### config.mk
export PLATFORM = ihp-sg13g2
export DESIGN_NAME = memory_access_stage
export DESIGN_NICKNAME = d
export VERILOG_FILES = /design/src/rtl/pipeline_types_pkg.sv /design/src/rtl/load_aligner.sv /design/src/rtl/memory_access_stage.sv
export SDC_FILE = /design/constraint.sdc
export NUM_CORES = 1
export LEC_CHECK = 0
export BUFFER_PORTS_ARGS = -buffer_cell sg13g2_buf_2
export CAP_MARGIN = 20
export CORE_MARGIN = 35
export CORE_UTILIZATION = 30
export CTS_CLUSTER_DIAMETER = 80
export CTS_CLUSTER_SIZE = 5
export DETAILED_ROUTE_END_ITERATION = 12
export SYNTH_ARGS = -nofsm -noshare
export SYNTH_HDL_FRONTEND = slang
export SYNTH_SLANG_ARGS = --single-unit
### constraint.sdc
create_clock -name clk -period 3.2 [get_ports clk]
set_input_delay 0.16 -clock clk [delete_from_list [all_inputs] [get_ports clk]]
set_output_delay 0.16 -clock clk [all_outputs]
set_load 0.02 [all_outputs]
### src/rtl/pipeline_types_pkg.sv
// Shared pipeline types for the memory access stage: access widths, FSM states,
// byte-enable patterns and alignment helpers.
package pipeline_types_pkg;

  typedef enum logic [1:0] {
    MemByte    = 2'd0,
    MemHalf    = 2'd1,
    MemWord    = 2'd2,
    MemWordAlt = 2'd3
  } mem_access_width_e;

  typedef enum logic {
    StIdle   = 1'b0,
    StAccess = 1'b1
  } mem_stage_state_e;

  localparam logic [3:0] BeByte = 4'b0001;
  localparam logic [3:0] BeHalf = 4'b0011;
  localparam logic [3:0] BeWord = 4'b1111;

  // Encoding 3 behaves exactly like a word access.
  function automatic mem_access_width_e norm_width(input logic [1:0] width);
    return (width == 2'd3) ? MemWord : mem_access_width_e'(width);
  endfunction

  function automatic logic is_misaligned(input mem_access_width_e width,
                                         input logic [1:0] offset);
    case (width)
      MemByte: return 1'b0;
      MemHalf: return offset[0];
      default: return offset != 2'b00;
    endcase
  endfunction

endpackage

### src/rtl/load_aligner.sv
// Selects the addressed byte/half lane of a load word and sign- or zero-extends it.
module load_aligner
  import pipeline_types_pkg::*;
(
  input  logic [31:0]       rdata,
  input  logic [1:0]        offset,
  input  mem_access_width_e width,
  input  logic              is_unsigned,
  output logic [31:0]       data
);

  logic [15:0] lane;

  always_comb begin
    lane = 16'(rdata >> {offset, 3'b000});
    case (width)
      MemByte: data = {{24{~is_unsigned & lane[7]}}, lane[7:0]};
      MemHalf: data = {{16{~is_unsigned & lane[15]}}, lane[15:0]};
      default: data = rdata;
    endcase
  end

endmodule

### src/rtl/memory_access_stage.sv
// Pipeline memory stage: issues aligned data-memory requests, waits for ack with a
// timeout, and produces a registered writeback result with error pulses.
module memory_access_stage
  import pipeline_types_pkg::*;
#(
  parameter int unsigned TIMEOUT = 64
) (
  input  logic        clk,
  input  logic        rst,
  input  logic        in_valid,
  input  logic [31:0] in_alu_result,
  input  logic [31:0] in_wdata,
  input  logic [1:0]  in_width,
  input  logic        in_is_load,
  input  logic        in_is_store,
  input  logic        in_is_load_unsigned,
  input  logic        in_rd_we,
  input  logic [4:0]  in_rd_addr,
  output logic        stall_req,
  output logic        dmem_req,
  output logic        dmem_we,
  output logic [31:0] dmem_addr,
  output logic [3:0]  dmem_be,
  output logic [31:0] dmem_wdata,
  input  logic        dmem_ack,
  input  logic [31:0] dmem_rdata,
  output logic        wb_valid,
  output logic        wb_rd_we,
  output logic [31:0] wb_data,
  output logic [4:0]  wb_rd_addr,
  output logic        misalign_err,
  output logic        bus_err
);

  localparam int unsigned CntW = $clog2(TIMEOUT + 1);
  localparam logic [CntW-1:0] CntLast = CntW'(TIMEOUT - 1);

  mem_stage_state_e  state_q, state_d;
  logic [CntW-1:0]   cnt_q, cnt_d;

  logic              req_q, req_d;
  logic              we_q, we_d;
  logic [31:0]       addr_q, addr_d;
  logic [3:0]        be_q, be_d;
  logic [31:0]       wdata_q, wdata_d;

  // Operation latched at request time; upstream may hold or change its inputs afterwards.
  mem_access_width_e op_width_q, op_width_d;
  logic [1:0]        op_offset_q, op_offset_d;
  logic              op_unsigned_q, op_unsigned_d;
  logic              op_store_q, op_store_d;
  logic              op_rd_we_q, op_rd_we_d;
  logic [4:0]        op_rd_addr_q, op_rd_addr_d;

  logic              wb_valid_q, wb_valid_d;
  logic              wb_rd_we_q, wb_rd_we_d;
  logic [31:0]       wb_data_q, wb_data_d;
  logic [4:0]        wb_rd_addr_q, wb_rd_addr_d;
  logic              mis_q, mis_d;
  logic              berr_q, berr_d;

  mem_access_width_e in_width_n;
  logic [1:0]        in_offset;
  logic              in_is_mem;
  logic [3:0]        be_calc;
  logic [31:0]       wdata_calc;
  logic [31:0]       load_data;

  load_aligner u_load_aligner (
    .rdata       (dmem_rdata),
    .offset      (op_offset_q),
    .width       (op_width_q),
    .is_unsigned (op_unsigned_q),
    .data        (load_data)
  );

  always_comb begin
    in_width_n = norm_width(in_width);
    in_offset  = in_alu_result[1:0];
    in_is_mem  = in_is_load | in_is_store;
    case (in_width_n)
      MemByte: begin
        be_calc    = BeByte << in_offset;
        wdata_calc = {4{in_wdata[7:0]}};
      end
      MemHalf: begin
        be_calc    = BeHalf << in_offset;
        wdata_calc = {2{in_wdata[15:0]}};
      end
      default: begin
        be_calc    = BeWord;
        wdata_calc = in_wdata;
      end
    endcase
  end

  always_comb begin
    state_d       = state_q;
    cnt_d         = cnt_q;
    req_d         = req_q;
    we_d          = we_q;
    addr_d        = addr_q;
    be_d          = be_q;
    wdata_d       = wdata_q;
    op_width_d    = op_width_q;
    op_offset_d   = op_offset_q;
    op_unsigned_d = op_unsigned_q;
    op_store_d    = op_store_q;
    op_rd_we_d    = op_rd_we_q;
    op_rd_addr_d  = op_rd_addr_q;
    wb_valid_d    = 1'b0;
    wb_rd_we_d    = 1'b0;
    wb_data_d     = wb_data_q;
    wb_rd_addr_d  = wb_rd_addr_q;
    mis_d         = 1'b0;
    berr_d        = 1'b0;
    stall_req     = 1'b0;

    case (state_q)
      StIdle: begin
        if (in_valid) begin
          if (!in_is_mem) begin
            wb_valid_d   = 1'b1;
            wb_rd_we_d   = in_rd_we;
            wb_data_d    = in_alu_result;
            wb_rd_addr_d = in_rd_addr;
          end else if (is_misaligned(in_width_n, in_offset)) begin
            wb_valid_d   = 1'b1;
            mis_d        = 1'b1;
            wb_rd_addr_d = in_rd_addr;
          end else begin
            stall_req     = 1'b1;
            state_d       = StAccess;
            cnt_d         = '0;
            req_d         = 1'b1;
            we_d          = in_is_store;
            addr_d        = {in_alu_result[31:2], 2'b00};
            be_d          = be_calc;
            wdata_d       = wdata_calc;
            op_width_d    = in_width_n;
            op_offset_d   = in_offset;
            op_unsigned_d = in_is_load_unsigned;
            op_store_d    = in_is_store;
            op_rd_we_d    = in_rd_we;
            op_rd_addr_d  = in_rd_addr;
          end
        end
      end
      StAccess: begin
        stall_req = ~dmem_ack;
        if (dmem_ack) begin
          state_d      = StIdle;
          cnt_d        = '0;
          req_d        = 1'b0;
          wb_valid_d   = 1'b1;
          wb_rd_addr_d = op_rd_addr_q;
          if (!op_store_q) begin
            wb_rd_we_d = op_rd_we_q;
            wb_data_d  = load_data;
          end
        end else if (cnt_q == CntLast) begin
          state_d      = StIdle;
          cnt_d        = '0;
          req_d        = 1'b0;
          berr_d       = 1'b1;
          wb_valid_d   = 1'b1;
          wb_rd_addr_d = op_rd_addr_q;
        end else begin
          cnt_d = cnt_q + 1'b1;
        end
      end
      default: state_d = StIdle;
    endcase
  end

  always_ff @(posedge clk or posedge rst) begin
    if (rst) begin
      state_q       <= StIdle;
      cnt_q         <= '0;
      req_q         <= 1'b0;
      we_q          <= 1'b0;
      addr_q        <= '0;
      be_q          <= '0;
      wdata_q       <= '0;
      op_width_q    <= MemByte;
      op_offset_q   <= '0;
      op_unsigned_q <= 1'b0;
      op_store_q    <= 1'b0;
      op_rd_we_q    <= 1'b0;
      op_rd_addr_q  <= '0;
      wb_valid_q    <= 1'b0;
      wb_rd_we_q    <= 1'b0;
      wb_data_q     <= '0;
      wb_rd_addr_q  <= '0;
      mis_q         <= 1'b0;
      berr_q        <= 1'b0;
    end else begin
      state_q       <= state_d;
      cnt_q         <= cnt_d;
      req_q         <= req_d;
      we_q          <= we_d;
      addr_q        <= addr_d;
      be_q          <= be_d;
      wdata_q       <= wdata_d;
      op_width_q    <= op_width_d;
      op_offset_q   <= op_offset_d;
      op_unsigned_q <= op_unsigned_d;
      op_store_q    <= op_store_d;
      op_rd_we_q    <= op_rd_we_d;
      op_rd_addr_q  <= op_rd_addr_d;
      wb_valid_q    <= wb_valid_d;
      wb_rd_we_q    <= wb_rd_we_d;
      wb_data_q     <= wb_data_d;
      wb_rd_addr_q  <= wb_rd_addr_d;
      mis_q         <= mis_d;
      berr_q        <= berr_d;
    end
  end

  assign dmem_req     = req_q;
  assign dmem_we      = we_q;
  assign dmem_addr    = addr_q;
  assign dmem_be      = be_q;
  assign dmem_wdata   = wdata_q;
  assign wb_valid     = wb_valid_q;
  assign wb_rd_we     = wb_rd_we_q;
  assign wb_data      = wb_data_q;
  assign wb_rd_addr   = wb_rd_addr_q;
  assign misalign_err = mis_q;
  assign bus_err      = berr_q;

endmodule

==> results.md <==
- Min cycle time layout: 1670 ps
- Peak supply drop: 4.40 mV
- Total clock sinks: 128
- Pleak: 1560 nW
- CP Launch Point: state_q$_DFF_PP0_
- XOR/XNOR Fraction of Synth Area: 0.00122
- Grt ovf: 0
- Htree depth: 5
- Setup violations, final: 0
- Cells after Synth: 661
- Wl on Metal2: 18.9 mm
- Layout area overhead: 35.4%
- Failing checks: fanout limit
- Final nets: 1,119
- Initial Util: 0.305
- Gr usage total: 0.0645
- Vias in the first global route: 6,323
- Drt wl/cell: 36.3 um
- Cell area after layout: 16,100 um^2
- Cell area after synthesis: 11,900 um^2
- CTS root buf: buf_8
- Antenna Violating Nets Remaining: 0
- Fraction of the mapped netlist area in simple logic gates: 0.141
- Final RePlAce weighted congestion: 0.583
- Top cells by area, synth: dfrbpq_1, mux2_1, o21ai_1, a221oi_1, nand2_1
- Most used DFF post-synth: dfrbpq_1
- Placed Area: 13,800 um^2
- Filler instances: 2,392
- Reg2reg start: state_q$_DFF_PP0_
- Power Dens Cells: 392 nW/um^2
- Final HPWL DP: 30.2 mm
- Slowest CP cell: dfrbpq_1
- Crit path launch type: flip-flop
- DRC Markers: 0
- TritonRoute pass-1 iters: 4
- Sequential fraction of the synthesis area: 0.526
- FP Rows: 52
- Complex-gate fraction of the synthesized area: 0.155
- Multiplexer share of the synthesized area: 0.0977
- Maximum buffer depth of the clock tree: 3
- Clock power share: 0.328
- Diodes inserted: 0
- Critical Path RT: 3420 ps
- Count leader, synth: dfrbpq_1
- DR iter-0 viols: 313
- Final worst-path cycle share: 0.521
- Crit end category: flip-flop
- Max-fanout violation count: 1
- Die width: 269 um
- Sw Ratio: 0.242
- TAP cells: 0
- Max-cap violations: 0
- Cell count after placement: 908
- Metal4 wire length: 585 um
- Post-synthesis cell type count: 33
- Largest net degree at the start of global routing: 17
- Metal3 wire length: 17.1 mm
- Cell Chain, Critical Path: buf_1 -> buf_1 -> a22oi_1 -> buf_1 -> buf_1 -> buf_1 -> a221oi_1
- Bufs and invs on worst path: 5
- Final Skew: 7.84 ps
- Combinational power share: 0.212
- Max Slew Vio Count: 0
- Max_slew headroom: 0.860
- I/O pins: 223
- Postcts setup bufs: 0
- Layout cell share with drive strength beyond 1: 0.273
- HP Class: in2reg
- Top layer in use: Metal4
- Post-Route WL: 36.6 mm
- CP peak stage delay: 230 ps
- Syn Area/Cell: 18.0 um^2
- CORE AREA: 39,200 um^2
- Pint: 4.80 mW
- Vias: 5,988
- TritonCTS clock tree: built
- Post-synth top area share: 0.526
- CP top delay family: buffers and inverters
- Largest family of logic cells by synthesized area: compound AO/OA/AOI/OAI gates
- Flop pwr share: 0.460
- Clock Latency Late Sink: 370 ps
- Vias per cell: 5.95
- Endpoints failing hold: 0
- Largest area contributor in the netlist: dfrbpq_1
- Slew @ Worst Pin: 351 ps
- Crit path max fanout: 8
- Status: finished with violations
- Die area: 72,600 um^2
- Worst-path clk slew: 20 ps
- YS warnings: 1
- IO Port Bufs: 220
- Die height: 269 um
- RSZ-0062 raised after global routing: no
- F_max: 600 MHz
- First-pass GRT wire length: 51.3 mm
- Arrival time at the worst endpoint: 1880 ps
- Initial antenna violation count: 0
- Total CTS buffers: 49
- HP Start: in_alu_result[2]
- Sw power: 1.53 mW
- Setup TNS: 0 ps
- Most frequent CP cell: buf_1
- Seq cells post-synth: 128
- Post-synth top cells: dfrbpq_1, o21ai_1, mux2_1, nand2_1, a21oi_1
- Cts repair resizes: 0
- Non-filler cells, final: 1,006
- Crit Path Class: reg2reg
==> cell usage in the layout, fill, tap and decap left out, drive strengths merged <==
cell and instances:
mux2 60, a21o 7, nand2 60, or4 2, and3 9, inv 41, nor3 7, a221oi 35
or2 4, and2 11, nand4 6, nor2b 10, nand3 17, xor2 1, nand3b 3, dlygate4sd3 49
and4 1, nor2 35, or3 11, o21ai 75, mux4 2, tielo 2, dfrbpq 128, a22oi 13
a21oi 47, nand2b 15, buf 355
==> registers in the layout (all words and copies together), names as in the netlist <==
register       count
dmem_wdata        32
wb_data           32
dmem_addr         30
cnt_q              7
op_rd_addr_q       5
wb_rd_addr         5
dmem_be            4
op_offset_q        2
op_width_q         2
bus_err            1
dmem_req           1
misalign_err       1
op_rd_we_q         1
op_store_q         1
op_unsigned_q      1
state_q            1
wb_rd_we           1
wb_valid           1
==> power groups by stage <==
stage | logic (mW) | clock network, mW | registers, mW
floorplan | 0.565 | 0 | 3.12
global placement | 1.32 | 0 | 2.92
detailed placement | 1.33 | 0 | 2.93
CTS | 1.37 | 2.11 | 2.92
global route | 1.47 | 2.18 | 2.96
finish | 1.35 | 2.08 | 2.92
==> path summary, 6_finish.rpt <==
kind                                         endpoint  cells after the start  slack [ps]
min reg2reg                      cnt_q[6]$_DFFE_PP0P_                      2         270
max in group asynchronous     wb_data[16]$_DFFE_PP0P_                      6        2230
min in group asynchronous  dmem_wdata[11]$_DFFE_PP0P_                      3         340
max reg2reg                   wb_data[24]$_DFFE_PP0P_                      7        1530
min                          dmem_addr[2]$_DFFE_PP0P_                      2          20
max                           wb_data[24]$_DFFE_PP0P_                      7        1530
==> final cells by class <==
class	instances	area, um^2	share of cell area
clock buffer	49	1500	0.0931
sequential	128	6270	0.388
multi-input combinational	431	4700	0.291
inverter	41	229	0.0142
timing repair buffer	355	3430	0.212
tie	2	14.5	0.000899
==> timing repair <==
item | CTS | global route
endpoints found under the setup margin | 0 | 0
hold endpoints to repair | 64 | 2
hold buffers | 47 | 2
==> routing by layer <==
layer	GRT usage	vias up
Metal1	-	3118
Metal2	0.151	2802
Metal3	0.110	68
Metal4	0.00111	0
Metal5	0	-
==> kinds of logic after synthesis <==
kind of cell,count (synthesis)
buf+inv,101
simple gates,191
flops,128
mux,62
xor+xnor,1
other cells,1
compound gates,177
==> metrics by stage <==
| step | setup slack (ps) | hold WS (ps) | power, mW | utilization |
|---|---|---|---|---|
| finish | 1530 | 15.8 | 6.34 | 0.412 |
| CTS | 1550 | 2.40 | 6.40 | 0.412 |
| floorplan | 643 | 243 | 3.69 | - |
| detailed placement | 1490 | 261 | 4.26 | 0.354 |
| global route | 1400 | 4.53 | 6.61 | 0.412 |
| global placement | 1550 | 255 | 4.24 | 0.354 |
Note: power is estimated with default switching activity, not from simulation.
